--- src/rtl/alu_seq_unit.sv ---
// rtl/alu_seq_unit.sv - sequential ALU with iterative shift-add multiplier and ARM-style flags
module alu_seq_unit #(
  parameter int WIDTH = 32
) (
  input  logic             clk,
  input  logic             reset_n,
  input  logic             in_valid,
  output logic             in_ready,
  input  logic [4:0]       op,
  input  logic             s_bit,
  input  logic [WIDTH-1:0] a,
  input  logic [WIDTH-1:0] b,
  output logic             out_valid,
  input  logic             out_ready,
  output logic [WIDTH-1:0] result,
  output logic             out_err,
  output logic             c_flag,
  output logic             z_flag,
  output logic             n_flag,
  output logic             v_flag
);

  localparam int CW = $clog2(WIDTH);
  localparam logic [CW-1:0] LAST_CNT = CW'(WIDTH - 1);

  typedef enum logic [1:0] {IDLE, MUL, HOLD} stateT;

  stateT            state, nextState;
  logic             accept;
  logic             isMulOp;
  logic             isArith;
  logic             isLegal;
  logic [WIDTH-1:0] addX, addY;
  logic             addCin;
  logic [WIDTH:0]   addSum;
  logic             addV;
  logic [WIDTH-1:0] aluRes;
  logic [WIDTH-1:0] mulA, mulB, mulAcc, mulStep;
  logic [CW-1:0]    mulCnt;
  logic             mulS;

  assign isMulOp = (op == 5'd12);
  assign isArith = (op >= 5'd4) && (op <= 5'd9);
  assign isLegal = (op <= 5'd12);

  always_comb begin
    nextState = state;
    in_ready  = 1'b0;
    case (state)
      IDLE:    in_ready = 1'b1;
      HOLD:    in_ready = out_ready;
      default: in_ready = 1'b0;
    endcase
    accept = in_valid && in_ready;
    case (state)
      IDLE: if (accept) nextState = isMulOp ? MUL : HOLD;
      MUL:  if (mulCnt == LAST_CNT) nextState = HOLD;
      HOLD: begin
        if (accept)         nextState = isMulOp ? MUL : HOLD;
        else if (out_ready) nextState = IDLE;
      end
      default: nextState = IDLE;
    endcase
  end

  assign out_valid = (state == HOLD);

  // Every subtract form is x + ~y + cin, so C falls out as NOT-borrow.
  always_comb begin
    addX   = a;
    addY   = b;
    addCin = 1'b0;
    case (op)
      5'd5: addCin = c_flag;
      5'd6: begin addY = ~b; addCin = 1'b1; end
      5'd7: begin addY = ~b; addCin = c_flag; end
      5'd8: begin addX = b; addY = ~a; addCin = 1'b1; end
      5'd9: begin addX = b; addY = ~a; addCin = c_flag; end
      default: ;
    endcase
    addSum = {1'b0, addX} + {1'b0, addY} + {{WIDTH{1'b0}}, addCin};
    addV   = (addX[WIDTH-1] == addY[WIDTH-1]) && (addSum[WIDTH-1] != addX[WIDTH-1]);
  end

  always_comb begin
    aluRes = '0;
    case (op)
      5'd0:  aluRes = a & b;
      5'd1:  aluRes = a & ~b;
      5'd2:  aluRes = a | b;
      5'd3:  aluRes = a ^ b;
      5'd4, 5'd5, 5'd6, 5'd7, 5'd8, 5'd9: aluRes = addSum[WIDTH-1:0];
      5'd10: aluRes = b;
      5'd11: aluRes = ~b;
      default: aluRes = '0;
    endcase
  end

  assign mulStep = mulAcc + (mulB[0] ? mulA : '0);

  always_ff @(posedge clk or negedge reset_n) begin
    if (!reset_n) state <= IDLE;
    else          state <= nextState;
  end

  always_ff @(posedge clk or negedge reset_n) begin
    if (!reset_n) begin
      result  <= '0;
      out_err <= 1'b0;
      c_flag  <= 1'b0;
      z_flag  <= 1'b0;
      n_flag  <= 1'b0;
      v_flag  <= 1'b0;
      mulA    <= '0;
      mulB    <= '0;
      mulAcc  <= '0;
      mulCnt  <= '0;
      mulS    <= 1'b0;
    end else if (state == MUL) begin
      if (mulCnt == LAST_CNT) begin
        result  <= mulStep;
        out_err <= 1'b0;
        if (mulS) begin
          n_flag <= mulStep[WIDTH-1];
          z_flag <= (mulStep == '0);
        end
      end else begin
        mulAcc <= mulStep;
        mulA   <= mulA << 1;
        mulB   <= mulB >> 1;
        mulCnt <= mulCnt + CW'(1);
      end
    end else if (accept) begin
      if (isMulOp) begin
        mulA   <= a;
        mulB   <= b;
        mulAcc <= '0;
        mulCnt <= '0;
        mulS   <= s_bit;
      end else if (isLegal) begin
        result  <= aluRes;
        out_err <= 1'b0;
        if (s_bit) begin
          n_flag <= aluRes[WIDTH-1];
          z_flag <= (aluRes == '0);
          if (isArith) begin
            c_flag <= addSum[WIDTH];
            v_flag <= addV;
          end
        end
      end else begin
        result  <= '0;
        out_err <= 1'b1;
      end
    end
  end

endmodule
--- config.mk ---
export PLATFORM = asap7
export DESIGN_NAME = alu_seq_unit
export DESIGN_NICKNAME = d
export VERILOG_FILES = /design/src/rtl/alu_seq_unit.sv
export SDC_FILE = /design/constraint.sdc
export NUM_CORES = 1
export LEC_CHECK = 0
export ABC_AREA = 1
export BUFFER_PORTS_ARGS = -buffer_cell BUFx4_ASAP7_75t_R
export CAP_MARGIN = 20
export CORE_UTILIZATION = 43
export CORNER = TC
export CTS_CLUSTER_SIZE = 20
export DETAILED_ROUTE_END_ITERATION = 8
export PLACE_DENSITY_LB_ADDON = 0.08
export SYNTH_ARGS = -nofsm -noshare
export SYNTH_HDL_FRONTEND = slang
export SYNTH_SLANG_ARGS = --single-unit
export TNS_END_PERCENT = 20
--- constraint.sdc ---
# times in ps, capacitances in fF
create_clock -name clk -period 1450 [get_ports clk]
set_input_delay 290 -clock clk [delete_from_list [all_inputs] [get_ports clk]]
set_output_delay 290 -clock clk [all_outputs]
set_load 5 [all_outputs]
* Word-level counts from Yosys, hierarchy flattened
Cells that the tools add are included.
Storage, ports and cells: bits in registers 141, bits in latches 0, memory bits (writable) 0, memory bits (read-only) 0, bits of input ports 74, word-level logic and storage cells 124, memories 0
Cells by class: $add $sub $neg 4, $mul 0, divide/modulo/power cells 0, $lt $le $gt $ge 3, equal/unequal tests 23, shifts and indexed selects 0, mux-type cells 52, bitwise operators 8, reductions and logical operators 22
Operators by type and width (number):
- 2-to-1 mux 32 bit | 19
- one-hot mux 32 bit (7 select lines) | 1
- bitwise AND 32 bit | 2
- zero test 32 bit | 2
- NOT 32 bit | 2
- one-hot mux 32 bit (2 select lines) | 1
- adder 32 x 32 -> 33 bit | 1
- adder 33 x 1 -> 33 bit | 1
- adder 32 bit | 1
- bitwise OR 32 bit | 1
- bitwise XOR 32 bit | 1
- == test 5 x 4 -> 1 bit, second input constant | 5
- == test 5 x 3 -> 1 bit, second input constant | 4
- 2-to-1 mux 5 bit | 4
- 2-to-1 mux 1 bit | 19
- AND reduction 3 bit | 4
- AND reduction 6 bit | 2
- == test 5 x 2 -> 1 bit, second input constant | 2
- <= comparator 5 x 4 -> 1 bit, second input constant | 2
- 2-to-1 mux 2 bit | 5
- != test 2 bit, second input constant | 4
- nonzero test 2 bit | 4
- one-hot mux 2 bit (3 select lines) | 1
- OR reduction 2 bit | 3
- 17 further kinds | 21

* Logic depth before layout (Yosys ltp)
Gate-level depths: netlist of the first run.
depth after elaboration 12, mapped depth 29, depth with buffers taken out 24

* Least setup slack after synthesis of the first run
OpenSTA, ideal clock, no wires.
path type input to register, from input op[1], to register z_flag, library setup time 24.8 ps, arrival time 950.1 ps, required time 1425.2 ps, setup slack 475.0 ps, cell stages on the path 29, buffers on the path 6, cell sequence BUFx6f > INVx8 > NAND3x2 > BUFx6f > BUFx6f > BUFx4f > NAND2x1 > BUFx2 > INVx1 > BUFx2 > OR3x1 > OA21x2 > FAx1 > INVx1 > AOI21x1 > AOI21x1 > OAI21x1 > AOI21x1 > OAI21x1 > NAND2x2 > NAND2x2 > AOI21x1 > XOR2x2 > OAI21x1 > NOR2x1 > NAND2x1 > NOR2x1 > AOI21x1 > AOI21x1
On the way: longest elaborated chain between the ends 12, elaborated cells on any way between the ends 34, those cells by class add/sub: 2; order compare: 1; eq/ne: 13; mux: 9; reduce/logical: 9
Ends and longest elaborated chain:
- start: declaration | RTL line 9 | input logic [4:0] op,
- == test 5 x 3 -> 1 bit or == test 5 x 4 -> 1 bit (tied branches) | RTL line 73, 87
- OR reduction 2 bit (no line)
- one-hot mux 32 bit (2 select lines) or 2-to-1 mux 32 bit (tied branches) | RTL line 73 | case (op)
- adder 32 x 32 -> 33 bit | RTL line 81 | addSum = {1'b0, addX} + {1'b0, addY} + {{WIDTH{1'b0}}, addCin};
- adder 33 x 1 -> 33 bit | RTL line 81
- one-hot mux 32 bit (7 select lines) | RTL line 87 | case (op)
- zero test 32 bit | RTL line 145 | z_flag <= (aluRes == '0);
- 2-to-1 mux 1 bit | RTL line 143 | if (s_bit) begin
- 2-to-1 mux 1 bit | RTL line 140 | end else if (isLegal) begin
- 2-to-1 mux 1 bit | RTL line 134 | if (isMulOp) begin
- 2-to-1 mux 1 bit | RTL line 133 | end else if (accept) begin
- 2-to-1 mux 1 bit | RTL line 119 | end else if (state == MUL) begin
- end signal: assignment | RTL line 125 | z_flag <= (mulStep == '0);
- end signal: assignment | RTL line 145
- end: declaration | RTL line 18 | output logic z_flag,
Parallel ways exist; a longest one is shown, timed or not. The select of a mux whose other input is x is not followed. A chain may end at the register's enable or synchronous reset.

* Final worst setup path of the first run
Ends and elaborated chain as after synthesis.

==> flow_metrics.py, run 1 <==
metrics = {
    "pwr": {
        "power_density_mw_per_mm2": 2410,
        "internal_power_mw": 0.362,
        "ir_worst_vdd_v": 0.00104,
        "p_leak_nw": 198,
        "swShare_pct": 43.8,
        "p_sw_mw": 0.282,
        "seqPwrFrac_pct": 23.2,
        "finalPower_mw": 0.645,
        "pwr-share-comb_pct": 53.2,
        "clock_power_share_pct": 23.5,
    },
    "setup_path": {
        "crit_path_max_fanout": 33,
        "cp.arrival_ps": 1016,
        "slowest_stage": "NAND3x2",
        "rrSetupSlack_ps": 647,
        "cp_slowest_stage_delay_ps": 101,
        "worstSetupEndpointType": "register",
        "required_ps": 1504,
        "critPathKind": "in -> reg",
        "r2r-end": "mulB[0]$_DFFE_PN0P_",
        "ff2ff_path_depth": 10,
        "path_common_cell": "AOI21x1",
        "start_kind": "input port",
        "reg2reg_from": "state[1]$_DFFE_PN0P_",
        "crit_chain": "BUFx4, INVx8, NAND3x2, NAND2x1, INVx1, OR3x1, OA21x2, FAx1, FAx1, INVx1, NAND3x1, AOI21x1, NAND3x1, AOI21x1, NOR2x1, OAI21x1, INVx1, NAND2x1, AOI21x1, NAND3x1, NOR2x1, AOI21x1, AOI21x1",
    },
    "yosys": {
        "async_flop_share_pct": 100,
        "synth.most_common_cell": "INVx1",
        "synth_area_per_cell_um2": 0.113,
        "synthTopCellsByArea": "DFFASRHQNx1, NAND2x1, OAI21x1",
        "synth_cell_types": 43,
        "synth.top_cell.area_share_pct": 21.8,
        "ys_seq_elements": 141,
        "syn_area_um2": 245,
        "syn_inst": 2167,
        "synth_seq_area_share_pct": 21.8,
        "ys.flop_type": "DFFASRHQNx1",
        "yosysTopAreaCell": "DFFASRHQNx1",
        "yosys_warnings": 1,
        "synth_commonest_cells": "INVx1, NAND2x1, NOR2x1",
    },
    "final_layout": {
        "num-fill-cells": 3157,
        "antenna_cells": 0,
        "area_delta_synth_final_pct": 9.05,
        "fin_area_um2": 267,
        "drive_gt1_share_pct": 19.1,
        "final_cells": 2535,
        "nets": 2423,
    },
    "min_path": {
        "min_to": "result[14]$_DFFE_PN0P_",
        "hold_depth": 1,
        "worstHoldPathType": "reg -> reg",
        "min-delay-start": "result[14]$_DFFE_PN0P_",
    },
    "sta": {
        "fin_crit_sh_pct": 66.4,
        "rsz0062_at_grt": "no",
        "tightest_slew_ps": 299,
        "setup_viol": 0,
        "skew_ps": 10.2,
        "slew_violations": 0,
        "finalSetupTns_ps": 0,
        "fin_crit_ps": 962,
        "hold_violations": 0,
        "fmax_mhz": 1040,
        "max_slew_margin_pct": 6.64,
    },
    "clock_tree": {
        "cts_buffers": 17,
        "post-cts-setup-buffers": 0,
        "cts.sinks": 141,
        "cts_tree": "done",
        "cts_hold_buf": 0,
        "cts_root_buf": "BUFx8",
        "htreeDepth": 4,
        "cts_resized": 0,
        "clk_latency_ps": 85,
        "clk_pin_slew_ps": 13,
        "clock_path_buffers": 2,
    },
    "job": {
        "drv_cap": 0,
    },
    "placement": {
        "dp_hpwl_um": 5910,
        "place_inst": 2503,
        "place_area_um2": 260,
        "port_buffers": 112,
        "place_congestion": 0.657,
    },
    "detailed_routing": {
        "ant_nets": 0,
        "vias": 20134,
        "wirelength_um": 7370,
        "drc": 0,
        "drt_iter0_drc": 443,
        "vias_per_cell": 7.94,
        "dr.pass1.iters": 4,
        "wire_per_inst_um": 2.91,
    },
    "outcome": {
        "status": "complete, no violations",
    },
    "floorplanning": {
        "rows": 88,
        "die_h_um": 25.9,
        "io_pins": 113,
        "die_area_um2": 670,
        "fp.dieW_um": 25.9,
        "start_util_pct": 43.3,
        "core_area_um2": 566,
    },
    "global_route": {
        "grt_pass1_vias": 17279,
        "grt_max_degree": 88,
        "overflow": 0,
        "grt_usage_pct": 13.2,
        "grt_first_pass_wirelength_um": 10700,
    },
}
==> registers in the layout, indices dropped and copies added (netlist names), 2 cells and up <==
register / count
result: 32
mulCnt: 5
mulA: 32
state: 2
mulAcc: 32
mulB: 32
==> cell families after synthesis <==
group / count (synthesis) / share of synthesized area (%)
AO/OA/AOI/OAI: 710 / 32.3
buffers and inverters: 449 / 9.88
AND/OR/NAND/NOR: 800 / 31.6
other: 1 / 0.0178
XOR/XNOR: 61 / 4.00
adder cells (fa/ha/maj): 5 / 0.357
flip-flops: 141 / 21.8
==> how the worst max path moves through the flow <==
stage	startpoint	to	slack, ps	depth (start not counted)
final	op[1]	z_flag$_DFFE_PN0P_	488	23
after global routing	op[1]	z_flag$_DFFE_PN0P_	463	23
after CTS	op[1]	z_flag$_DFFE_PN0P_	501	22
after detailed placement	op[1]	z_flag$_DFFE_PN0P_	419	23
after global placement	op[1]	z_flag$_DFFE_PN0P_	431	23
after floorplan	op[1]	z_flag$_DFFE_PN0P_	475	29
==> placed cells by master (no fill, tap or decap), types with 8 or more instances in the layout <==
master,Yosys,layout
OAI21x1,180,180
AO21x1,165,165
OA211x2,71,71
BUFx16f,0,16
OA21x2,44,44
AO32x1,26,26
NOR2x1,200,200
XOR2x2,49,49
OAI22x1,18,18
BUFx4,0,112
DFFASRHQNx1,141,141
NAND2x1,296,296
NOR3x1,16,16
OR3x1,73,73
INVx1,334,332
AOI21x1,163,163
AND2x2,75,75
AND3x1,41,41
NAND2x2,9,9
XNOR2x2,11,11
BUFx3,4,15
NAND3x1,65,65
TIEHIx1,1,141
AOI22x1,31,31
OR2x2,8,8
==> routing by layer <==
layer	track usage (%)	vias to the layer above	wire length [um]
M4	2.89	90	696
M3	26.8	1265	3630
M5	2.08	6	110
M7	0	-	9
M6	0	6	0
M1	-	7380	-
M2	32.3	11387	2920
==> worst max-delay path: cells and delay by family <==
family | cells | cell delay (ps)
AOI/OAI and AO/OA | 7 | 130
adders and majority gates | 2 | 89
buffers and inverters | 5 | 206
and+or+nand+nor | 9 | 274
==> cell type report <==
type | count | area, um2 | share of cell area [%]
tie | 141 | 6.17 | 2.31
sequential | 141 | 53.5 | 20.0
timing repair buffer | 128 | 12.9 | 4.82
clock buffer | 22 | 6.17 | 2.31
clock inverter | 10 | 0.948 | 0.354
multi-input combinational | 1576 | 167 | 62.6
tap | 176 | 5.13 | 1.92
inverter | 341 | 15.2 | 5.67
==> power groups by stage <==
stage / clock (mW) / combinational [mW] / sequential [mW]
floorplan: 0 / 0.289 / 0.148
global placement: 0 / 0.341 / 0.152
detailed placement: 0 / 0.342 / 0.152
CTS: 0.153 / 0.343 / 0.150
global route: 0.157 / 0.359 / 0.152
finish: 0.152 / 0.343 / 0.150
==> through the flow <==
step / setup slack, ps / hold slack (ps) / util [%]
after floorplan: 475 / 54.8 / -
after global placement: 431 / 56.8 / 46.0
after detailed placement: 419 / 57.0 / 46.0
after CTS: 501 / 56.6 / 47.3
after global routing: 463 / 57.1 / 47.3
final: 488 / 55.9 / 47.3
Note: power is estimated with default switching activity, not from simulation.
==> run 2, diff against run 1 <==
- clock period: 1450 -> 820 ps (I/O delays scaled with it)
==> run 2 against run 1 <==
  * Power rose by 76%
  * Count of clock-buffer cells in the layout rose by 3
  * Cell area rose by 0.78%
  * Highest routed layer is now M5
  * Register-to-register slack got worse by 400 ps
  * Setup slack got worse by 370 ps
  * Critical path depth rose by 1
  * Hold slack improved by 0.30 ps
  * Largest cell class unchanged
==> flow_metrics.py, run 2 (same netlist as run 1, synthesis figures left out) <==
metrics = {
    "detailed_routing": {
        "vias_per_cell": 7.93,
        "dr.pass1.iters": 4,
        "drt_iter0_drc": 307,
        "wire_per_inst_um": 2.88,
        "vias": 20214,
        "drc": 0,
        "ant_nets": 0,
        "wirelength_um": 7340,
    },
    "placement": {
        "preCtsSetupSlack_ps": 45.7,
        "place_congestion": 0.667,
        "port_buffers": 112,
        "dp_hpwl_um": 5890,
    },
    "setup_path": {
        "start_kind": "input port",
        "required_ps": 873,
        "crit_path_max_fanout": 19,
        "worstSetupEndpointType": "register",
        "ff2ff_path_depth": 18,
        "critPathKind": "in -> reg",
        "cp.arrival_ps": 759,
    },
    "sta": {
        "rsz0062_at_grt": "no",
        "finalSetupTns_ps": 0,
        "slew_violations": 0,
        "fmax_mhz": 1420,
        "skew_ps": 9.48,
        "worst_slack_ps": 114,
        "tightest_slew_ps": 268,
        "hold_violations": 0,
        "setup_viol": 0,
        "fin_crit_ps": 706,
        "max_slew_margin_pct": 16.2,
        "fin_crit_sh_pct": 86.1,
    },
    "clock_tree": {
        "clk_latency_ps": 83,
        "cts_buffers": 17,
        "cts.sinks": 141,
        "cts_root_buf": "BUFx8",
        "cts_hold_buf": 0,
        "cts_resized": 0,
        "post-cts-setup-buffers": 0,
        "clock_path_buffers": 2,
        "htreeDepth": 4,
        "clk_pin_slew_ps": 12,
        "cts_tree": "done",
    },
    "final_layout": {
        "drive_gt1_share_pct": 19.7,
        "final_common_cell": "INVx1",
        "nets": 2441,
        "layout_common_cells": "INVx1, NAND2x1, NOR2x1, OAI21x1, AO21x1",
        "seqCellArea_um2": 53.5,
        "num-fill-cells": 3202,
        "multi_input_area_um2": 167,
        "area_delta_synth_final_pct": 9.90,
        "antenna_cells": 0,
    },
    "global_route": {
        "overflow": 0,
        "grt_pass1_vias": 17535,
        "grt_first_pass_wirelength_um": 10700,
        "grt_usage_pct": 13.2,
        "grt_max_degree": 111,
    },
    "pwr": {
        "ir_worst_vdd_v": 0.00193,
        "power_density_mw_per_mm2": 4200,
        "p_leak_nw": 204,
        "finalPower_mw": 1.13,
    },
    "min_path": {
        "worstHoldPathType": "reg -> reg",
        "hold_depth": 1,
    },
    "floorplanning": {
        "die_area_um2": 670,
        "io_pins": 113,
        "die_h_um": 25.9,
        "rows": 88,
        "core_area_um2": 566,
        "fp.dieW_um": 25.9,
        "start_util_pct": 43.3,
    },
    "job": {
        "drv_cap": 0,
    },
    "outcome": {
        "status": "complete, no violations",
    },
}
==> run 2: metrics by stage <==
step	area [um2]	hold slack, ps	std cells	utilization [%]
5_1_grt	269	57.3	2550	47.6
6_report	269	56.2	2550	47.6
3_5_place_dp	262	57.0	2520	46.3
4_1_cts	269	56.7	2549	47.5
2_1_floorplan	251	54.8	2307	-
3_3_place_gp	262	56.9	2520	46.3
==> run 2: per-layer routing <==
| layer | track usage (%) | up-vias | routed length [um] |
|---|---|---|---|
| M4 | 2.98 | 87 | 663 |
| M7 | 0 | - | 0 |
| M1 | - | 7413 | - |
| M3 | 27.1 | 1193 | 3660 |
| M5 | 2.26 | 0 | 120 |
| M6 | 0 | 0 | 0 |
| M2 | 31.7 | 11521 | 2900 |
==> run 2: final cells by class <==
| cell class | instances | share of cell area (%) |
|---|---|---|
| repair buffers | 146 | 5.65 |
| clock inverters | 4 | 0.119 |
| well taps | 176 | 1.90 |
| flip-flops and latches | 141 | 19.8 |
| tie cells | 141 | 2.29 |
| clock buffers | 25 | 2.42 |
| inverters | 341 | 5.64 |
| multi-input cells | 1576 | 62.1 |
==> run 2: path summary, 6_finish.rpt <==
check | end | slack, ps | startpoint
max | z_flag$_DFFE_PN0P_ | 114 | op[1]
min | result[12]$_DFFE_PN0P_ | 56 | result[12]$_DFFE_PN0P_
max reg2reg | z_flag$_DFFE_PN0P_ | 245 | mulB[0]$_DFFE_PN0P_
min reg2reg | result[12]$_DFFE_PN0P_ | 56 | result[12]$_DFFE_PN0P_
max in group asynchronous | mulB[12]$_DFFE_PN0P_ | 559 | reset_n
min in group asynchronous | mulCnt[0]$_DFFE_PN0P_ | 96 | reset_n
==> run 2: worst max-delay path, stage by stage <==
cell and delay (ps):
BUFx4 43, INVx8 37, NAND3x2 38, NAND2x1 31
INVx2 13, OR3x1 28, OA21x2 21, FAx1 47
INVx1 32, AOI21x1 25, AOI21x1 14, OAI21x1 30
AOI21x1 21, OAI21x1 29, NAND2x2 21, NAND2x2 20
AOI21x1 13, XOR2x2 34, OAI21x1 14, NOR2x1 16
NAND2x1 12, NOR2x1 13, AOI21x1 12, AOI21x1 13
==> run 2: power breakdown <==
part	internal (mW)	switching [mW]	total, mW
logic	0.249	0.357	0.606
clock network	0.167	0.0944	0.262
registers	0.229	0.0359	0.265
==> run 3, diff against run 2 <==
--- a/config.mk
+++ b/config.mk
@@ -10,3 +10,3 @@
 export CAP_MARGIN = 20
-export CORE_UTILIZATION = 43
+export CORE_UTILIZATION = 57
 export CORNER = TC
==> constraint.sdc (replaced) <==
# times in ps, capacitances in fF
create_clock -name clk -period 820 [get_ports clk]
set_input_delay 0 -clock clk [delete_from_list [all_inputs] [get_ports clk]]
set_output_delay 0 -clock clk [all_outputs]
set_load 1 [all_outputs]
==> run 3 against run 2 <==
  * Count of clock-buffer cells in the layout down 8
  * Register-to-register slack worse by 41 ps
  * Sequential cell count unchanged
  * First-iteration DRC count up 28%
  * Final cell count up 3.7%
  * Setup slack better by 90 ps
  * Maximum frequency up 15%
  * Critical endpoint is now mulB[11]$_DFFE_PN0P_
  * Die area down 23%
  * Sequential power about the same
  * Critical path depth down 14
  * Non-clock buffer count up 115
==> flow_metrics.py, run 3 (same netlist as run 1, synthesis figures left out) <==
metrics = {
    "outcome": {
        "status": "complete, no violations",
    },
    "detailed_routing": {
        "dr.pass1.iters": 4,
        "vias": 21018,
        "ant_nets": 0,
        "wirelength_um": 6920,
        "wire_per_inst_um": 2.62,
        "drc": 0,
        "vias_per_cell": 7.95,
        "drt_iter0_drc": 392,
    },
    "global_route": {
        "grt_pass1_vias": 18262,
        "grt_max_degree": 92,
        "grt_first_pass_wirelength_um": 10400,
        "overflow": 0,
        "grt_usage_pct": 16.3,
    },
    "final_layout": {
        "area_delta_synth_final_pct": 12.9,
        "nets": 2556,
        "layout_common_cells": "INVx1, NAND2x1, NOR2x1, OAI21x1, AO21x1",
        "fin_area_um2": 277,
        "final_common_cell": "INVx1",
        "drive_gt1_share_pct": 23.4,
        "fin_util_pct": 65.2,
        "antenna_cells": 0,
    },
    "pwr": {
        "p_leak_nw": 205,
        "clock_power_share_pct": 19.2,
        "pwr-share-comb_pct": 56.1,
        "ir_worst_vdd_v": 0.00191,
        "internal_power_mw": 0.583,
        "power_density_mw_per_mm2": 3860,
        "p_sw_mw": 0.485,
        "seqPwrFrac_pct": 24.8,
        "swShare_pct": 45.4,
    },
    "sta": {
        "setup_viol": 0,
        "max_slew_margin_pct": 17.5,
        "hold_violations": 0,
        "fin_crit_ps": 616,
        "worst_slack_ps": 204,
        "skew_ps": 6.81,
        "fmax_mhz": 1620,
        "fin_crit_sh_pct": 75.1,
        "slew_violations": 0,
        "rsz0062_at_grt": "no",
        "finalSetupTns_ps": 0,
        "tightest_slew_ps": 264,
    },
    "setup_path": {
        "worstSetupEndpointType": "register",
        "crit_path_max_fanout": 65,
        "critPathKind": "reg -> reg",
        "cp_slowest_stage_delay_ps": 109,
        "slowest_stage": "INVx2",
        "cp.arrival_ps": 683,
        "required_ps": 887,
        "start_kind": "register",
        "crit_chain": "INVx1, AND3x1, AND3x1, NOR2x1, INVx1, AND2x2, INVx2, BUFx3, OA211x2, AOI21x1",
    },
    "clock_tree": {
        "clk_latency_ps": 91,
        "cts_buffers": 17,
        "htreeDepth": 4,
        "clk_pin_slew_ps": 19,
        "cts.sinks": 141,
        "cts_root_buf": "BUFx4",
        "clock_path_buffers": 2,
        "cts_tree": "done",
        "post-cts-setup-buffers": 0,
        "cts_hold_buf": 130,
    },
    "floorplanning": {
        "fp.dieW_um": 22.7,
        "core_area_um2": 424,
        "die_h_um": 22.7,
        "io_pins": 113,
        "start_util_pct": 57.8,
        "die_area_um2": 517,
        "rows": 76,
    },
    "job": {
        "drv_cap": 0,
    },
    "placement": {
        "port_buffers": 112,
        "dp_hpwl_um": 5390,
        "place_area_um2": 260,
        "place_congestion": 0.663,
        "preCtsSetupSlack_ps": 151,
    },
    "min_path": {
        "worstHoldPathType": "in -> reg",
    },
}
-- run 3: metal layers --
| metal | routed length [um] | share of wire, % | global-route usage [%] | vias up |
|---|---|---|---|---|
| M1 | - | - | - | 7646 |
| M2 | 2320 | 34 | 38.4 | 11502 |
| M3 | 3490 | 50 | 34.1 | 1746 |
| M4 | 982 | 14 | 4.13 | 120 |
| M5 | 123 | 1.8 | 2.63 | 4 |
| M6 | 3 | 0.043 | 0 | 0 |
| M7 | 0 | 0 | 0 | - |
-- run 3: path summary, 6_finish.rpt --
check | startpoint | to | slack (ps) | depth (start not counted)
max | mulCnt[0]$_DFFE_PN0P_ | mulB[11]$_DFFE_PN0P_ | 204 | 10
min | a[16] | mulA[16]$_DFFE_PN0P_ | 5 | 5
max reg2reg | mulCnt[0]$_DFFE_PN0P_ | mulB[11]$_DFFE_PN0P_ | 204 | 10
min reg2reg | result[15]$_DFFE_PN0P_ | result[15]$_DFFE_PN0P_ | 56 | 1
max in group asynchronous | reset_n | mulB[19]$_DFFE_PN0P_ | 704 | 7
min in group asynchronous | reset_n | mulA[1]$_DFFE_PN0P_ | 15 | 7
-- run 3: worst max-delay path, delay by kind of cell (launching register included) --
family                 cells  cell delay, ps
buffers and inverters      4             229
and+or+nand+nor            4             201
AOI/OAI and AO/OA          2              66
DFF                        1              63
-- run 3: metrics by stage --
step / power, mW / instances / hold slack [ps]
floorplan: 0.754 / 2307 / -21.2
global placement: 0.844 / 2482 / 24.5
detailed placement: 0.850 / 2482 / 23.8
CTS: 1.06 / 2644 / 0.378
global route: 1.10 / 2644 / 0.0732
finish: 1.07 / 2644 / 5.10
-- run 3: final cells by class --
| type | count | area [um2] |
|---|---|---|
| tie cells | 141 | 6.17 |
| well taps | 152 | 4.43 |
| repair buffers | 261 | 23.0 |
| flip-flops and latches | 141 | 53.5 |
| fillers | 2411 | 148 |
| clock buffers | 17 | 3.37 |
| inverters | 341 | 15.2 |
| multi-input cells | 1576 | 167 |
| clock inverters | 15 | 3.88 |
-- run 3: power by group through the flow --
| stage | clock, mW | combinational [mW] | sequential [mW] |
|---|---|---|---|
| after global routing | 0.213 | 0.623 | 0.267 |
| after detailed placement | 0 | 0.582 | 0.268 |
| after CTS | 0.206 | 0.594 | 0.264 |
| after global placement | 0 | 0.577 | 0.267 |
| final | 0.205 | 0.599 | 0.264 |
| after floorplan | 0 | 0.493 | 0.261 |
